### src/rtl/hazard_controller_if.sv
// Pipeline <-> hazard controller signal bundle: hazard sources in, stall/flush/redirect and perf counters out.
interface hazard_controller_if #(
    parameter int ADDR_WIDTH     = 32,
    parameter int REG_ADDR_WIDTH = 5,
    parameter int CNT_WIDTH      = 32
);
    logic                      ic_busy;
    logic                      dc_miss;
    logic                      ds_valid;
    logic                      ds_uses_rs;
    logic [REG_ADDR_WIDTH-1:0] ds_rs_addr;
    logic                      ds_uses_rt;
    logic [REG_ADDR_WIDTH-1:0] ds_rt_addr;
    logic                      ex_is_load;
    logic [REG_ADDR_WIDTH-1:0] ex_rw_addr;
    logic                      br_valid;
    logic                      br_mispredict;
    logic [ADDR_WIDTH-1:0]     br_target;

    logic                      if_stall;
    logic                      i2d_stall, i2d_flush;
    logic                      d2e_stall, d2e_flush;
    logic                      e2m_stall, e2m_flush;
    logic                      m2w_stall, m2w_flush;
    logic                      redirect_valid;
    logic [ADDR_WIDTH-1:0]     redirect_pc;
    logic [CNT_WIDTH-1:0]      cnt_loaduse, cnt_mispredict, cnt_dc_miss, cnt_ic_busy;

    // Pipeline side.
    modport master (
        output ic_busy, dc_miss, ds_valid, ds_uses_rs, ds_rs_addr, ds_uses_rt, ds_rt_addr,
               ex_is_load, ex_rw_addr, br_valid, br_mispredict, br_target,
        input  if_stall, i2d_stall, i2d_flush, d2e_stall, d2e_flush, e2m_stall, e2m_flush,
               m2w_stall, m2w_flush, redirect_valid, redirect_pc,
               cnt_loaduse, cnt_mispredict, cnt_dc_miss, cnt_ic_busy
    );

    // Hazard controller side.
    modport slave (
        input  ic_busy, dc_miss, ds_valid, ds_uses_rs, ds_rs_addr, ds_uses_rt, ds_rt_addr,
               ex_is_load, ex_rw_addr, br_valid, br_mispredict, br_target,
        output if_stall, i2d_stall, i2d_flush, d2e_stall, d2e_flush, e2m_stall, e2m_flush,
               m2w_stall, m2w_flush, redirect_valid, redirect_pc,
               cnt_loaduse, cnt_mispredict, cnt_dc_miss, cnt_ic_busy
    );
endinterface

### src/rtl/hazard_controller.sv
// Pipeline stall/flush/redirect generation with a pending-redirect FSM for a busy I-cache.
// Optional saturating perf counters enabled by defining HC_PERF_CNT_EN.
module hazard_controller #(
    parameter int ADDR_WIDTH     = 32,
    parameter int REG_ADDR_WIDTH = 5,
    parameter int CNT_WIDTH      = 32
) (
    input logic                clk,
    input logic                rst_n,
    hazard_controller_if.slave hc
);
    typedef enum logic {IDLE, WAIT} state_t;

    state_t                state, state_nxt;
    logic [ADDR_WIDTH-1:0] pend_pc, pend_pc_nxt;
    logic                  load_use, mispredict;
    logic                  if_stall_c, i2d_stall_c, i2d_flush_c, d2e_stall_c, d2e_flush_c;
    logic                  e2m_stall_c, e2m_flush_c, m2w_stall_c, m2w_flush_c;

    assign load_use = hc.ds_valid && hc.ex_is_load &&
                      (hc.ex_rw_addr != {REG_ADDR_WIDTH{1'b0}}) &&
                      ((hc.ds_uses_rs && (hc.ds_rs_addr == hc.ex_rw_addr)) ||
                       (hc.ds_uses_rt && (hc.ds_rt_addr == hc.ex_rw_addr)));
    assign mispredict = hc.br_valid && hc.br_mispredict;

    always_comb begin
        // NOTE: every output gets a default first so no path leaves a latch behind.
        state_nxt         = state;
        pend_pc_nxt       = pend_pc;
        if_stall_c        = 1'b0;
        i2d_stall_c       = 1'b0;
        i2d_flush_c       = 1'b0;
        d2e_stall_c       = 1'b0;
        d2e_flush_c       = 1'b0;
        e2m_stall_c       = 1'b0;
        e2m_flush_c       = 1'b0;
        m2w_stall_c       = 1'b0;
        m2w_flush_c       = 1'b0;
        hc.redirect_valid = 1'b0;
        hc.redirect_pc    = '0;

        // NOTE: the synchronous reset lives in the next-state logic so the reset cycle also drives flush outputs.
        if (!rst_n) begin
            if_stall_c  = 1'b1;
            i2d_flush_c = 1'b1;
            d2e_flush_c = 1'b1;
            e2m_flush_c = 1'b1;
            m2w_flush_c = 1'b1;
            state_nxt   = IDLE;
            pend_pc_nxt = '0;
        end else if (hc.dc_miss) begin
            // Freeze everything up to MEM; a branch in EX is re-presented once the miss clears.
            if_stall_c  = 1'b1;
            i2d_stall_c = 1'b1;
            d2e_stall_c = 1'b1;
            e2m_stall_c = 1'b1;
            m2w_flush_c = 1'b1;
        end else if (state == IDLE && mispredict) begin
            i2d_flush_c = 1'b1;
            d2e_flush_c = 1'b1;
            if (hc.ic_busy) begin
                if_stall_c  = 1'b1;
                pend_pc_nxt = hc.br_target;
                state_nxt   = WAIT;
            end else begin
                hc.redirect_valid = 1'b1;
                hc.redirect_pc    = hc.br_target;
            end
        end else if (state == WAIT) begin
            i2d_flush_c    = 1'b1;
            hc.redirect_pc = pend_pc;
            if (hc.ic_busy) begin
                if_stall_c = 1'b1;
            end else begin
                hc.redirect_valid = 1'b1;
                state_nxt         = IDLE;
            end
        end else if (load_use) begin
            if_stall_c  = 1'b1;
            i2d_stall_c = 1'b1;
            d2e_flush_c = 1'b1;
        end else if (hc.ic_busy) begin
            if_stall_c  = 1'b1;
            i2d_flush_c = 1'b1;
        end
    end

    // Stall wins over flush at every pipeline register.
    assign hc.if_stall  = if_stall_c;
    assign hc.i2d_stall = i2d_stall_c;
    assign hc.i2d_flush = i2d_flush_c & ~i2d_stall_c;
    assign hc.d2e_stall = d2e_stall_c;
    assign hc.d2e_flush = d2e_flush_c & ~d2e_stall_c;
    assign hc.e2m_stall = e2m_stall_c;
    assign hc.e2m_flush = e2m_flush_c & ~e2m_stall_c;
    assign hc.m2w_stall = m2w_stall_c;
    assign hc.m2w_flush = m2w_flush_c & ~m2w_stall_c;

    // NOTE: sequential state uses non-blocking assignments only.
    always_ff @(posedge clk) begin
        state   <= state_nxt;
        pend_pc <= pend_pc_nxt;
    end

    // EX only holds bubbles while a redirect is pending, so no new mispredict can resolve.
    a_no_mispredict_in_wait: assert property (@(posedge clk) disable iff (!rst_n)
        !(state == WAIT && mispredict));

`ifdef HC_PERF_CNT_EN
    logic [CNT_WIDTH-1:0] cnt_lu, cnt_mp, cnt_dc, cnt_ic;
    logic                 lu_en, mp_en;

    assign lu_en = rst_n && !hc.dc_miss && (state == IDLE) && !mispredict && load_use;
    assign mp_en = rst_n && !hc.dc_miss && (state == IDLE) && mispredict;

    function automatic logic [CNT_WIDTH-1:0] sat_inc(input logic [CNT_WIDTH-1:0] c, input logic en);
        return (en && (c != {CNT_WIDTH{1'b1}})) ? c + CNT_WIDTH'(1) : c;
    endfunction

    always_ff @(posedge clk) begin
        if (!rst_n) begin
            cnt_lu <= '0;
            cnt_mp <= '0;
            cnt_dc <= '0;
            cnt_ic <= '0;
        end else begin
            cnt_lu <= sat_inc(cnt_lu, lu_en);
            cnt_mp <= sat_inc(cnt_mp, mp_en);
            cnt_dc <= sat_inc(cnt_dc, hc.dc_miss);
            cnt_ic <= sat_inc(cnt_ic, hc.ic_busy);
        end
    end

    assign hc.cnt_loaduse    = cnt_lu;
    assign hc.cnt_mispredict = cnt_mp;
    assign hc.cnt_dc_miss    = cnt_dc;
    assign hc.cnt_ic_busy    = cnt_ic;
`else
    assign hc.cnt_loaduse    = {CNT_WIDTH{1'b0}};
    assign hc.cnt_mispredict = {CNT_WIDTH{1'b0}};
    assign hc.cnt_dc_miss    = {CNT_WIDTH{1'b0}};
    assign hc.cnt_ic_busy    = {CNT_WIDTH{1'b0}};
`endif
endmodule

### src/flat_wrapper.sv
// flat-port wrapper written by rule: the top's interface ports become plain ports
module hazard_controller_flat 
#(
    parameter int ADDR_WIDTH     = 32,
    parameter int REG_ADDR_WIDTH = 5,
    parameter int CNT_WIDTH      = 32
)
  (clk, rst_n, hc_ic_busy, hc_dc_miss, hc_ds_valid, hc_ds_uses_rs, hc_ds_rs_addr, hc_ds_uses_rt, hc_ds_rt_addr, hc_ex_is_load, hc_ex_rw_addr, hc_br_valid, hc_br_mispredict, hc_br_target, hc_if_stall, hc_i2d_stall, hc_i2d_flush, hc_d2e_stall, hc_d2e_flush, hc_e2m_stall, hc_e2m_flush, hc_m2w_stall, hc_m2w_flush, hc_redirect_valid, hc_redirect_pc, hc_cnt_loaduse, hc_cnt_mispredict, hc_cnt_dc_miss, hc_cnt_ic_busy);
  hazard_controller_if #(.ADDR_WIDTH(ADDR_WIDTH), .REG_ADDR_WIDTH(REG_ADDR_WIDTH), .CNT_WIDTH(CNT_WIDTH)) hc_i ();
  input logic clk;
  input logic rst_n;
  input wire logic [$bits(hc_i.ic_busy)-1:0] hc_ic_busy;
  input wire logic [$bits(hc_i.dc_miss)-1:0] hc_dc_miss;
  input wire logic [$bits(hc_i.ds_valid)-1:0] hc_ds_valid;
  input wire logic [$bits(hc_i.ds_uses_rs)-1:0] hc_ds_uses_rs;
  input wire logic [$bits(hc_i.ds_rs_addr)-1:0] hc_ds_rs_addr;
  input wire logic [$bits(hc_i.ds_uses_rt)-1:0] hc_ds_uses_rt;
  input wire logic [$bits(hc_i.ds_rt_addr)-1:0] hc_ds_rt_addr;
  input wire logic [$bits(hc_i.ex_is_load)-1:0] hc_ex_is_load;
  input wire logic [$bits(hc_i.ex_rw_addr)-1:0] hc_ex_rw_addr;
  input wire logic [$bits(hc_i.br_valid)-1:0] hc_br_valid;
  input wire logic [$bits(hc_i.br_mispredict)-1:0] hc_br_mispredict;
  input wire logic [$bits(hc_i.br_target)-1:0] hc_br_target;
  output wire logic [$bits(hc_i.if_stall)-1:0] hc_if_stall;
  output wire logic [$bits(hc_i.i2d_stall)-1:0] hc_i2d_stall;
  output wire logic [$bits(hc_i.i2d_flush)-1:0] hc_i2d_flush;
  output wire logic [$bits(hc_i.d2e_stall)-1:0] hc_d2e_stall;
  output wire logic [$bits(hc_i.d2e_flush)-1:0] hc_d2e_flush;
  output wire logic [$bits(hc_i.e2m_stall)-1:0] hc_e2m_stall;
  output wire logic [$bits(hc_i.e2m_flush)-1:0] hc_e2m_flush;
  output wire logic [$bits(hc_i.m2w_stall)-1:0] hc_m2w_stall;
  output wire logic [$bits(hc_i.m2w_flush)-1:0] hc_m2w_flush;
  output wire logic [$bits(hc_i.redirect_valid)-1:0] hc_redirect_valid;
  output wire logic [$bits(hc_i.redirect_pc)-1:0] hc_redirect_pc;
  output wire logic [$bits(hc_i.cnt_loaduse)-1:0] hc_cnt_loaduse;
  output wire logic [$bits(hc_i.cnt_mispredict)-1:0] hc_cnt_mispredict;
  output wire logic [$bits(hc_i.cnt_dc_miss)-1:0] hc_cnt_dc_miss;
  output wire logic [$bits(hc_i.cnt_ic_busy)-1:0] hc_cnt_ic_busy;
  assign hc_i.ic_busy = hc_ic_busy;
  assign hc_i.dc_miss = hc_dc_miss;
  assign hc_i.ds_valid = hc_ds_valid;
  assign hc_i.ds_uses_rs = hc_ds_uses_rs;
  assign hc_i.ds_rs_addr = hc_ds_rs_addr;
  assign hc_i.ds_uses_rt = hc_ds_uses_rt;
  assign hc_i.ds_rt_addr = hc_ds_rt_addr;
  assign hc_i.ex_is_load = hc_ex_is_load;
  assign hc_i.ex_rw_addr = hc_ex_rw_addr;
  assign hc_i.br_valid = hc_br_valid;
  assign hc_i.br_mispredict = hc_br_mispredict;
  assign hc_i.br_target = hc_br_target;
  assign hc_if_stall = hc_i.if_stall;
  assign hc_i2d_stall = hc_i.i2d_stall;
  assign hc_i2d_flush = hc_i.i2d_flush;
  assign hc_d2e_stall = hc_i.d2e_stall;
  assign hc_d2e_flush = hc_i.d2e_flush;
  assign hc_e2m_stall = hc_i.e2m_stall;
  assign hc_e2m_flush = hc_i.e2m_flush;
  assign hc_m2w_stall = hc_i.m2w_stall;
  assign hc_m2w_flush = hc_i.m2w_flush;
  assign hc_redirect_valid = hc_i.redirect_valid;
  assign hc_redirect_pc = hc_i.redirect_pc;
  assign hc_cnt_loaduse = hc_i.cnt_loaduse;
  assign hc_cnt_mispredict = hc_i.cnt_mispredict;
  assign hc_cnt_dc_miss = hc_i.cnt_dc_miss;
  assign hc_cnt_ic_busy = hc_i.cnt_ic_busy;
  hazard_controller #(.ADDR_WIDTH(ADDR_WIDTH), .REG_ADDR_WIDTH(REG_ADDR_WIDTH), .CNT_WIDTH(CNT_WIDTH)) u_core (.clk(clk), .rst_n(rst_n), .hc(hc_i));
endmodule
### config.mk
export PLATFORM = asap7
export DESIGN_NAME = hazard_controller_flat
export DESIGN_NICKNAME = d
export VERILOG_FILES = /design/src/rtl/hazard_controller_if.sv /design/src/rtl/hazard_controller.sv /design/src/flat_wrapper.sv
export SDC_FILE = /design/constraint.sdc
export NUM_CORES = 1
export LEC_CHECK = 0
export BUFFER_PORTS_ARGS = -buffer_cell BUFx4_ASAP7_75t_R
export CORE_UTILIZATION = 44
export CORNER = BC
export CTS_BUF_LIST = BUFx8_ASAP7_75t_R BUFx16f_ASAP7_75t_R
export DETAILED_ROUTE_END_ITERATION = 12
export PLACE_DENSITY = 0.84
export SETUP_SLACK_MARGIN = 40.0
export SYNTH_ARGS = -nofsm -noshare
export SYNTH_HDL_FRONTEND = slang
export SYNTH_SLANG_ARGS = --single-unit
### constraint.sdc
# times in ps, capacitances in fF
create_clock -name clk -period 178 [get_ports clk]
set_input_delay 26.7 -clock clk [delete_from_list [all_inputs] [get_ports clk]]
set_output_delay 26.7 -clock clk [all_outputs]
set_load 0.5 [all_outputs]
==> summary.md, run 1 <==
| Metric | Value |
|---|---|
| DR iter-0 viols | 79 |
| M3 WL post-DR | approximately 460 um |
| Vias in the first global route | between 3000 and 4000 |
| Worst skew pair latency | 35 ps |
| Final Hold Viols | 0 |
| Clock Tree Buf Depth | 2 |
| FFs w/ async S/R, synth | 0% |
| Crit path to | hc_redirect_pc[15] |
| Final Util | between 60% and 70% |
| Starting Density | approximately 45% |
| Final min period | approximately 200 ps |
| Post-DP HPWL | around 750 um |
| DR top layer | M5 |
| Final setup margin | -26.1 ps |
| Layout cell share with drive strength beyond 1 | between 40 and 50% |
| CTS tree | built |
| Global-route usage over all layers | ~8.7% |
| Detail-routed via count per cell | between 5 and 6 |
| Max Clock Skew | ~1.6 ps |
| Count of input and output buffers | 97 |
| Worst Setup Start Kind | register |
| Cells after synthesis | between 300 and 400 |
| R2R setup slack | -1 ps |
| Violated checks | setup timing |
| Worst EP required | between 150 and 200 ps |
| Worst r2r src | u_core.state |
| Yosys warns | 1 |
| Vias | around 3300 |
| Post-synth top area cell | BUFx2 |
| # DRC | 0 |
| Power, Total | just under 800 uW |
| Register bit total from synthesis | 33 |
| PD cells | approximately 14000 nW/um^2 |
| # H-tree levels | 2 |
| CP endpoint kind | primary output |
| Sequential-to-total area share from yosys stat | approximately a quarter |
| Critical path type | reg2out |
| Final ANT Viol Nets | 0 |
| Root Buffer | BUFx8 |
| Least-Margin Pin Slew | ~33 ps |
| Final Net Count | 555 |
| Synth top area cells | BUFx2 26%, DFFHQNx1 24%, AO32x1 9.5% |
| Crit path DAT | about 180 ps |
| Worst-path clk slew | 11 ps |
| WHS | between 15 and 20 ps |
| Cell row count | 35 |
| Drt first pass iters | 4 |
| Ys flop type | DFFHQNx1 |
| Largest net degree at the start of global routing | 34 |
| Reg2reg end | u_core.pend_pc[23] |
| Post-route cell area | 55.0 sq um |
| Top-area cell type share of the netlist area | 26.4% |
| Final setup vio count | between 40 and 50 |
| Clock sink count | 33 |
| M4 wire length | about 140 um |
| Core area | about 90 sq um |
| Final period utilization | 115% |
| Yosys cell types | 23 |
| Most instantiated cells after synthesis | 146 x BUFx2, 36 x AND2x2, 36 x INVx1 |
| CTS Hold Bufs | 0 |
| Avg WL per Cell | ~1.8 um |
| Most common cell in the netlist | BUFx2 |
| Maximum VDD drop | 5.23 mV |
| Layout area overhead | 36.3% |
| Setup crit start | u_core.state |
| Die Footprint | about 130 sq um |
| Reg2Reg Depth | 7 |
| # IOs | between 200 and 250 |
| Area after DPL | roughly 48 sq um |
| Max-slew violation count | 0 |
| CP Max Fanout | 18 |
| Status | finished with violations |
| Die W | between 10 and 15 um |
| WL M2 | about 300 um |
| First-pass GRT wire length | 1.53 mm |
| Total CTS buffers | 5 |
| Final Wtd Congestion | between 0.5 and 0.6 |
| Min-delay worst type | in2reg |
| Die height | between 10 and 15 um |
| Pleak | 0.0402 uW |
| Unrepaired setup endpoints after global routing | yes |
| Area of the mapped netlist | between 40 and 50 sq um |
| Max-Cap Viols | 0 |
| Remaining global-route overflow | 0 |
| Count of inserted antenna diode cells | 0 |
| Syn Area/Cell | ~0.10 sq um |
| Slew HR | about nine tenths |
| Post-Route WL | about 1 mm |
| F_max | ~4.9 GHz |
how the worst min path moves through the flow:
| stage | startpoint | endpoint | slack [ps] | cells past startpoint |
|---|---|---|---|---|
| after CTS | hc_br_target[22] | u_core.pend_pc[22] | 17 | 2 |
| after global routing | hc_dc_miss | u_core.state | 15 | 2 |
| after global placement | hc_br_target[4] | u_core.pend_pc[4] | 55 | 2 |
| final | hc_dc_miss | u_core.state | 15 | 2 |
| after floorplan | hc_dc_miss | u_core.state | 37 | 1 |
| after detailed placement | hc_br_target[14] | u_core.pend_pc[14] | 55 | 2 |
power breakdown:
group	leakage [uW]	internal [uW]	switching, uW
logic	0.0337	123	84.7
registers	0.00542	295	10.1
clock network	0.00110	179	99.5
total	0.0402	597	194
what timing repair did:
| item | 4_1_cts | 5_1_grt |
|---|---|---|
| setup buffers | 7 | 4 |
| gates resized for setup | 95 | 29 |
| gates cloned | 9 | 0 |
| setup endpoints to repair | 72 | 72 |
| pin swaps | 21 | 6 |
registers in the layout (all words and copies together) (netlist names):
name and flops:
u_core.pend_pc 32, u_core.state 1
cells in the final DEF (no fill, tap or decap), drive strengths merged:
master	Yosys	layout
BUF	154	138
TIELO	1	129
INV	37	38
AND2	36	36
AO32	33	33
OA211	33	33
DFFHQN	33	33
NAND2	33	33
XNOR2	10	10
AND3	5	5
AND4	2	2
AO21	2	2
OR5	1	1
AOI221	1	1
AO221	1	1
OR3	1	1
AOI21	1	1
OR4	1	1
OAI21	1	1
area by class of cell:
class                   instances  area [sq um]
clock buffers                   7          1.22
flip-flops and latches         33          9.62
fillers                       484          34.8
tie cells                     129          5.64
multi-input cells             161          18.5
inverters                      37          1.69
well taps                      70          2.04
clock inverters                 1        0.0583
repair buffers                131          16.2
logic make-up (layout without fill, tap and decap cells):
kind of cell / count (synthesis) / count (layout) / share of synthesized area [%]
AOI/OAI and AO/OA: 72 / 72 / 21.0
xor gates and xnor gates: 10 / 10 / 3.97
buffers and inverters: 191 / 176 / 33.8
DFF: 33 / 33 / 23.8
other: 1 / 129 / 0.108
and+or+nand+nor: 79 / 79 / 17.3
through the flow:
step / setup TNS (ps) / worst slack (ps) / instances
after floorplan: 0 / 16.6 / 514
after global placement: 0 / 0.709 / 541
after detailed placement: -1.33 / -1.33 / 541
after CTS: -798 / -24.6 / 565
after global routing: -1083 / -30.6 / 569
final: -833 / -26.1 / 569
metal layers:
metal / vias up / track usage [%]
M7: - / 0
M3: 322 / 16.6
M4: 134 / 5.35
M6: 0 / 0
M2: 1609 / 15.9
M5: 0 / 5.14
M1: 1250 / -
worst max-delay path, stage by stage, from the launching register on:
cell and delay, ps:
DFFHQNx1 45, AND3x2 28, BUFx6f 18, AO32x1 19, AND2x2 15, BUFx4f 11
Note: power is estimated with default switching activity, not from simulation.
==> inputs of run 2 (changes only) <==
--- a/config.mk
+++ b/config.mk
@@ -6,11 +6,10 @@
 export NUM_CORES = 1
 export LEC_CHECK = 0
 export BUFFER_PORTS_ARGS = -buffer_cell BUFx4_ASAP7_75t_R
-export CORE_UTILIZATION = 44
+export CORE_UTILIZATION = 30
 export CORNER = BC
 export CTS_BUF_LIST = BUFx8_ASAP7_75t_R BUFx16f_ASAP7_75t_R
 export DETAILED_ROUTE_END_ITERATION = 12
-export PLACE_DENSITY = 0.84
 export SETUP_SLACK_MARGIN = 40.0
 export SYNTH_ARGS = -nofsm -noshare
 export SYNTH_HDL_FRONTEND = slang
==> run 2 against run 1 <==
Net effect: clock power down 5%; non-clock buffer count is 1 higher; largest power group unchanged; highest routed layer unchanged; critical endpoint is now hc_redirect_pc[18]; count of clock-buffer cells in the layout down 1; the run still ends with setup timing unresolved; cell count up 2.6%; largest cell class unchanged; fmax down 0.37%; routed wire length rose by 2.8%.
==> summary.md, run 2 (synthesis results as in run 1) <==
| Metric | Value |
|---|---|
| Min-delay worst type | in2reg |
| Final setup margin | -26.8 ps |
| Unrepaired setup endpoints after global routing | yes |
| Pleak | ~0.041 uW |
| Vias in the first global route | approximately 3400 |
| Avg WL per Cell | 1.77 um |
| # IOs | about 230 |
| Largest regs | u_core.pend_pc x32, u_core.state x1 |
| Slowest stage delay, CP | around 45 ps |
| Final min period | about 200 ps |
| Most frequent cells in the layout | 129 x TIELOx1, 60 x BUFx4, 42 x BUFx6f |
| Drt first pass iters | 4 |
| # DRC | 0 |
| Total CTS buffers | 5 |
| Count of input and output buffers | between 90 and 100 |
| Detail-routed via count per cell | between 5 and 6 |
| Final Net Count | between 500 and 600 |
| Layout cell share with drive strength beyond 1 | roughly 46% |
| Worst-path clk slew | 11 ps |
| Layout area overhead | 37.7% |
| F_max | ~4.9 GHz |
| Most frequent CP cell | BUFx6f |
| Clock sink count | 33 |
| Die W | 13.6 um |
| Least-Margin Pin Slew | roughly 38 ps |
| Final ANT Viol Nets | 0 |
| Core area | roughly 130 sq um |
| Post-DP HPWL | about 780 um |
| Worst EP required | roughly 150 ps |
| DR iter-0 viols | 84 |
| Critical-path top delay cell | DFFHQNx1 |
| Largest net degree at the start of global routing | 22 |
| Worst Setup Start Kind | register |
| Maximum VDD drop | 4.28 mV |
| Max reg flops | 32 |
| Die Footprint | ~180 sq um |
| Top delay family on crit path | flip-flops |
| Violated checks | setup timing |
| Final period utilization | 115% |
| CP Max Fanout | 15 |
| Remaining global-route overflow | 0 |
| CTS tree | built |
| Max Clock Skew | 1.39 ps |
| Critical path type | reg2out |
| Final setup vio count | 62 |
| Max-Cap Viols | 0 |
| Count of inserted antenna diode cells | 0 |
| # H-tree levels | 2 |
| Setup TNS | -933 ps |
| Crit-path cells | AND3x4, BUFx6f, AO32x1, AND2x2, BUFx6f |
| First-pass GRT wire length | around 1.5 mm |
| Final Wtd Congestion | about 0.54 |
| PD cells | between 10000 and 15000 nW/um^2 |
| Die height | 13.6 um |
| Post-Route WL | 1.03 mm |
| Vias | around 3300 |
| CTS Hold Bufs | 0 |
| Crit path DAT | between 150 and 200 ps |
| Root Buffer | BUFx8 |
| Global-route usage over all layers | under 10% |
| Largest Register | u_core.pend_pc |
| Buffers plus inverters on the worst setup path | 2 |
| Slew HR | between 80% and 90% |
| Worst skew pair latency | 36 ps |
| Starting Density | approximately 31% |
| Cell row count | 42 |
| Status | finished with violations |
| CP endpoint kind | primary output |
| Commonest non-fill, non-tap cell in the layout | TIELOx1 |
| Final Hold Viols | 0 |
| Final Util | around 42% |
| Clock Tree Buf Depth | 2 |
| Max-slew violation count | 0 |
| Post-placement setup slack | -2.52 ps |
-- run 2: changes by cell type in the layout (fill, tap and decap cells not counted), moves of 2 or more --
| cell | delta |
|---|---|
| NAND2x1 | +14 |
| BUFx6f | +3 |
| BUFx12f | +6 |
| BUFx4f | -13 |
| BUFx3 | +4 |
| BUFx4 | +2 |
| NAND2x2 | -14 |
-- run 2: routing by layer --
metal	share of wire [%]	wire, um	vias to the layer above	global-route usage, %
M1	-	-	1252	-
M2	33	337	1592	12.0
M3	42	431	291	11.7
M4	13	133	143	4.24
M5	13	130	0	4.55
M6	0	0	0	0
M7	0	0	-	0
-- run 2: final timing paths --
check | start | to | slack (ps) | cells past startpoint
setup / recovery | u_core.state | hc_redirect_pc[18] | -27 | 5
hold / removal | hc_dc_miss | u_core.state | 11 | 2
setup reg to reg | u_core.state | u_core.pend_pc[4] | -7 | 7
hold reg to reg | u_core.pend_pc[27] | u_core.pend_pc[27] | 57 | 2
-- run 2: worst reg2reg max path: stages, from the launching register on --
cell	delay [ps]
DFFHQNx1	46
BUFx6f	18
INVx5	6
OR4x2	38
BUFx6f	19
BUFx12f	15
NAND2x2	16
OA211x2	20
-- run 2: final cells by class --
type                    count  area, sq um
fillers                   686         75.5
multi-input cells         161         17.8
repair buffers            132         17.2
flip-flops and latches     33         9.62
tie cells                 129         5.64
well taps                  84         2.45
inverters                  37         1.71
clock buffers               6         1.05
clock inverters             2        0.117
-- run 2: what timing repair did --
item                       4_1_cts  5_1_grt
gates cloned                     8        2
gates resized for setup         96       28
pin swaps                       18       54
setup buffers                    8        3
setup endpoints to repair       70       70
-- run 2: through the flow --
| stage | hold slack, ps | total power [uW] | cell area, sq um | cells |
|---|---|---|---|---|
| 6_report | 11.2 | 777 | 55.6 | 584 |
| 5_1_grt | 11.4 | 802 | 55.6 | 584 |
| 4_1_cts | 15.9 | 765 | 53.4 | 579 |
| 3_5_place_dp | 55.4 | 484 | 48.0 | 555 |
| 3_3_place_gp | 55.2 | 483 | 48.0 | 555 |
| 2_1_floorplan | 37.4 | 472 | 46.0 | 514 |
-- run 2: power by group --
part | internal, uW | switching [uW] | leakage (uW)
Clock | 156 | 107 | 0.000978
Combinational | 127 | 83.6 | 0.0347
Sequential | 295 | 8.39 | 0.00542
==> inputs of run 3 (changes only) <==
==> constraint.sdc (replaced) <==
# times in ps, capacitances in fF
create_clock -name clk -period 260 [get_ports clk]
set_input_delay 65 -clock clk [delete_from_list [all_inputs] [get_ports clk]]
set_output_delay 65 -clock clk [all_outputs]
set_load 0.5 [all_outputs]
==> run 3 against run 2 <==
Net effect: clock skew barely moved; sequential share of layout area rose by 1.7 points; design area fell by 9.1%; worst setup slack better by 42 ps; via count fell by 2.1%; global-route usage fell by 0.18 points; the flow now finishes without violations; combinational power decreased by 39%; register-to-register slack improved by 68 ps; highest routed layer unchanged; critical endpoint is now hc_d2e_flush; sequential cell count did not move; hold slack better by 43 ps; die area stayed put; critical path depth up 1.
==> summary.md, run 3 (synthesis results as in run 1) <==
| Metric | Value |
|---|---|
| Status | complete, no violations |
| Vias | about 3200 |
| Total CTS buffers | 5 |
| Buffers plus inverters on the worst setup path | 2 |
| R2R setup slack | 61 ps |
| Global-route usage over all layers | between 6 and 7% |
| Final Util | slightly below 40% |
| Crit path DAT | about 180 ps |
| Clock sink count | 33 |
| Drt first pass iters | 3 |
| Setup TNS | 0 ps |
| Cell row count | 42 |
| Register area | about 9.6 sq um |
| Final setup margin | ~16 ps |
| Remaining global-route overflow | 0 |
| Slowest stage delay, CP | 28 ps |
| Unrepaired setup endpoints after global routing | yes |
| Final min period | about 240 ps |
| Sequential power share | 40.3% |
| Maximum VDD drop | roughly 3.3 mV |
| CP Max Fanout | 4 |
| Count of input and output buffers | 97 |
| Worst-path clk slew | roughly 12 ps |
| Avg WL per Cell | 1.78 um |
| CP Depth | 6 |
| First-pass GRT wire length | approximately 1.5 mm |
| Max Clock Skew | 1.41 ps |
| Die height | approximately 14 um |
| Hold_sp | hc_br_target[19] |
| Starting Density | a little under a third |
| Critical-path top delay cell | AO32x1 |
| Worst r2r src | u_core.state |
| Final Net Count | roughly 540 |
| Max reg flops | 32 |
| # DRC | 0 |
| Fill cells | 676 |
| Largest Register | u_core.pend_pc |
| Detail-routed via count per cell | between 5 and 6 |
| Root Buffer | BUFx8 |
| Final ANT Viol Nets | 0 |
| Max-Cap Viols | 0 |
| Core area | 131 sq um |
| Hold Path End | u_core.pend_pc[19] |
| Slew HR | 75.8% |
| Top delay family on crit path | compound AO/OA/AOI/OAI gates |
| P_int | around 380 uW |
| Sw Pwr | around 130 uW |
| Count of inserted antenna diode cells | 0 |
| Clock Tree Buf Depth | 2 |
| Post-Route WL | about 1.0 mm |
| Largest net degree at the start of global routing | 35 |
| Die W | roughly 14 um |
| # H-tree levels | 2 |
| CTS Hold Bufs | 0 |
| F_max | roughly 4.1 GHz |
| Die Footprint | 185 sq um |
| CTS tree | built |
| Max-slew violation count | 0 |
| CP endpoint kind | primary output |
| Layout area overhead | 25.2% |
| Pleak | approximately 0.032 uW |
| Post-placement setup slack | 4.13 ps |
| # IOs | 227 |
| Placed Instances | 552 |
| Final period utilization | 94.0% |
| Most frequent cells in the layout | 129 x TIELOx1, 71 x BUFx4, 35 x AND2x2, 35 x INVx1 |
| Final setup vio count | 0 |
| Post-DP HPWL | between 700 and 800 um |
| Non-filler cells, final | 566 |
| Clock power share | 34.7% |
| PD cells | around 10000 nW/um^2 |
| Commonest non-fill, non-tap cell in the layout | TIELOx1 |
| Min-delay worst type | in2reg |
| DR iter-0 viols | 72 |
| Worst skew pair latency | 36 ps |
| Switching share of power | approximately a quarter |
| Worst Setup Start Kind | input pin |
| Worst EP required | approximately 200 ps |
| Combinational Power Share | 25.1% |
| Crit-path cells | BUFx12f, XNOR2x2, AND2x2, AO32x1, AO221x1, BUFx4f |
| Hold depth | 2 |
| Area of the multi-input gates | about 17 sq um |
| Final Hold Viols | 0 |
| Least-Margin Pin Slew | 77.3 ps |
| Reg2reg end | u_core.pend_pc[17] |
| Vias in the first global route | 3259 |
| Reg2Reg Depth | 6 |
| WHS | between 50 and 60 ps |
| Final Wtd Congestion | between 0.5 and 0.6 |
| Largest regs | u_core.pend_pc x32, u_core.state x1 |
| Critical path type | in2out |
| Layout cell share with drive strength beyond 1 | between 40% and 50% |
-- run 3: cell types whose count changed in the layout (fill, tap and decap cells not counted), sizes merged --
cell,before,now
BUF,138,120
-- run 3: routing by layer --
metal	wire, um	up-vias	track usage (%)
M1	-	1216	-
M2	355	1567	12.3
M3	411	288	11.4
M4	128	139	3.96
M5	111	0	3.74
M6	0	0	0
M7	0	-	0
-- run 3: final cells by class --
type                       instances  share of cell area, %
clock buffer                       6                   2.08
tie                              129                   11.2
inverter                          37                   3.40
clock inverter                     2                  0.231
sequential                        33                   19.0
multi-input combinational        161                   34.1
tap                               84                   4.85
timing repair buffer             114                   25.1
-- run 3: power groups by stage --
| stage | Clock [uW] | Combinational (uW) | Sequential [uW] |
|---|---|---|---|
| floorplan | 0 | 111 | 212 |
| CTS | 183 | 124 | 207 |
| detailed placement | 0 | 117 | 212 |
| finish | 178 | 129 | 207 |
| global placement | 0 | 116 | 212 |
| global route | 189 | 137 | 207 |
-- run 3: timing repair --
| action | 4_1_cts | 5_1_grt |
|---|---|---|
| cloned | 3 | 1 |
| setup buffers | 0 | 2 |
| pin swaps | 22 | 6 |
| setup endpoints to repair | 38 | 38 |
| gates resized for setup | 48 | 11 |
-- run 3: worst max path at each step --
| stage | startpoint | slack, ps | end |
|---|---|---|---|
| after global placement | hc_ex_rw_addr[4] | 5 | hc_d2e_flush |
| after CTS | hc_ex_rw_addr[3] | 16 | hc_d2e_flush |
| after global routing | u_core.state | 12 | hc_redirect_pc[28] |
| after floorplan | hc_ex_rw_addr[4] | 45 | hc_d2e_flush |
| final | hc_ex_rw_addr[3] | 16 | hc_d2e_flush |
| after detailed placement | hc_ex_rw_addr[4] | 4 | hc_d2e_flush |
-- run 3: per-stage QoR --
step                      cell area [sq um]  power, uW
after floorplan                        46.0        323
after global placement                 47.4        328
after detailed placement               47.4        329
after CTS                              50.0        514
after global routing                   50.5        532
final                                  50.5        513
-- run 3: worst register-to-register path: stages (launching register included) --
cell	delay, ps
DFFHQNx1	43
BUFx6f	19
INVx6	11
OR4x2	36
BUFx3	30
NAND2x1	31
OA211x2	21
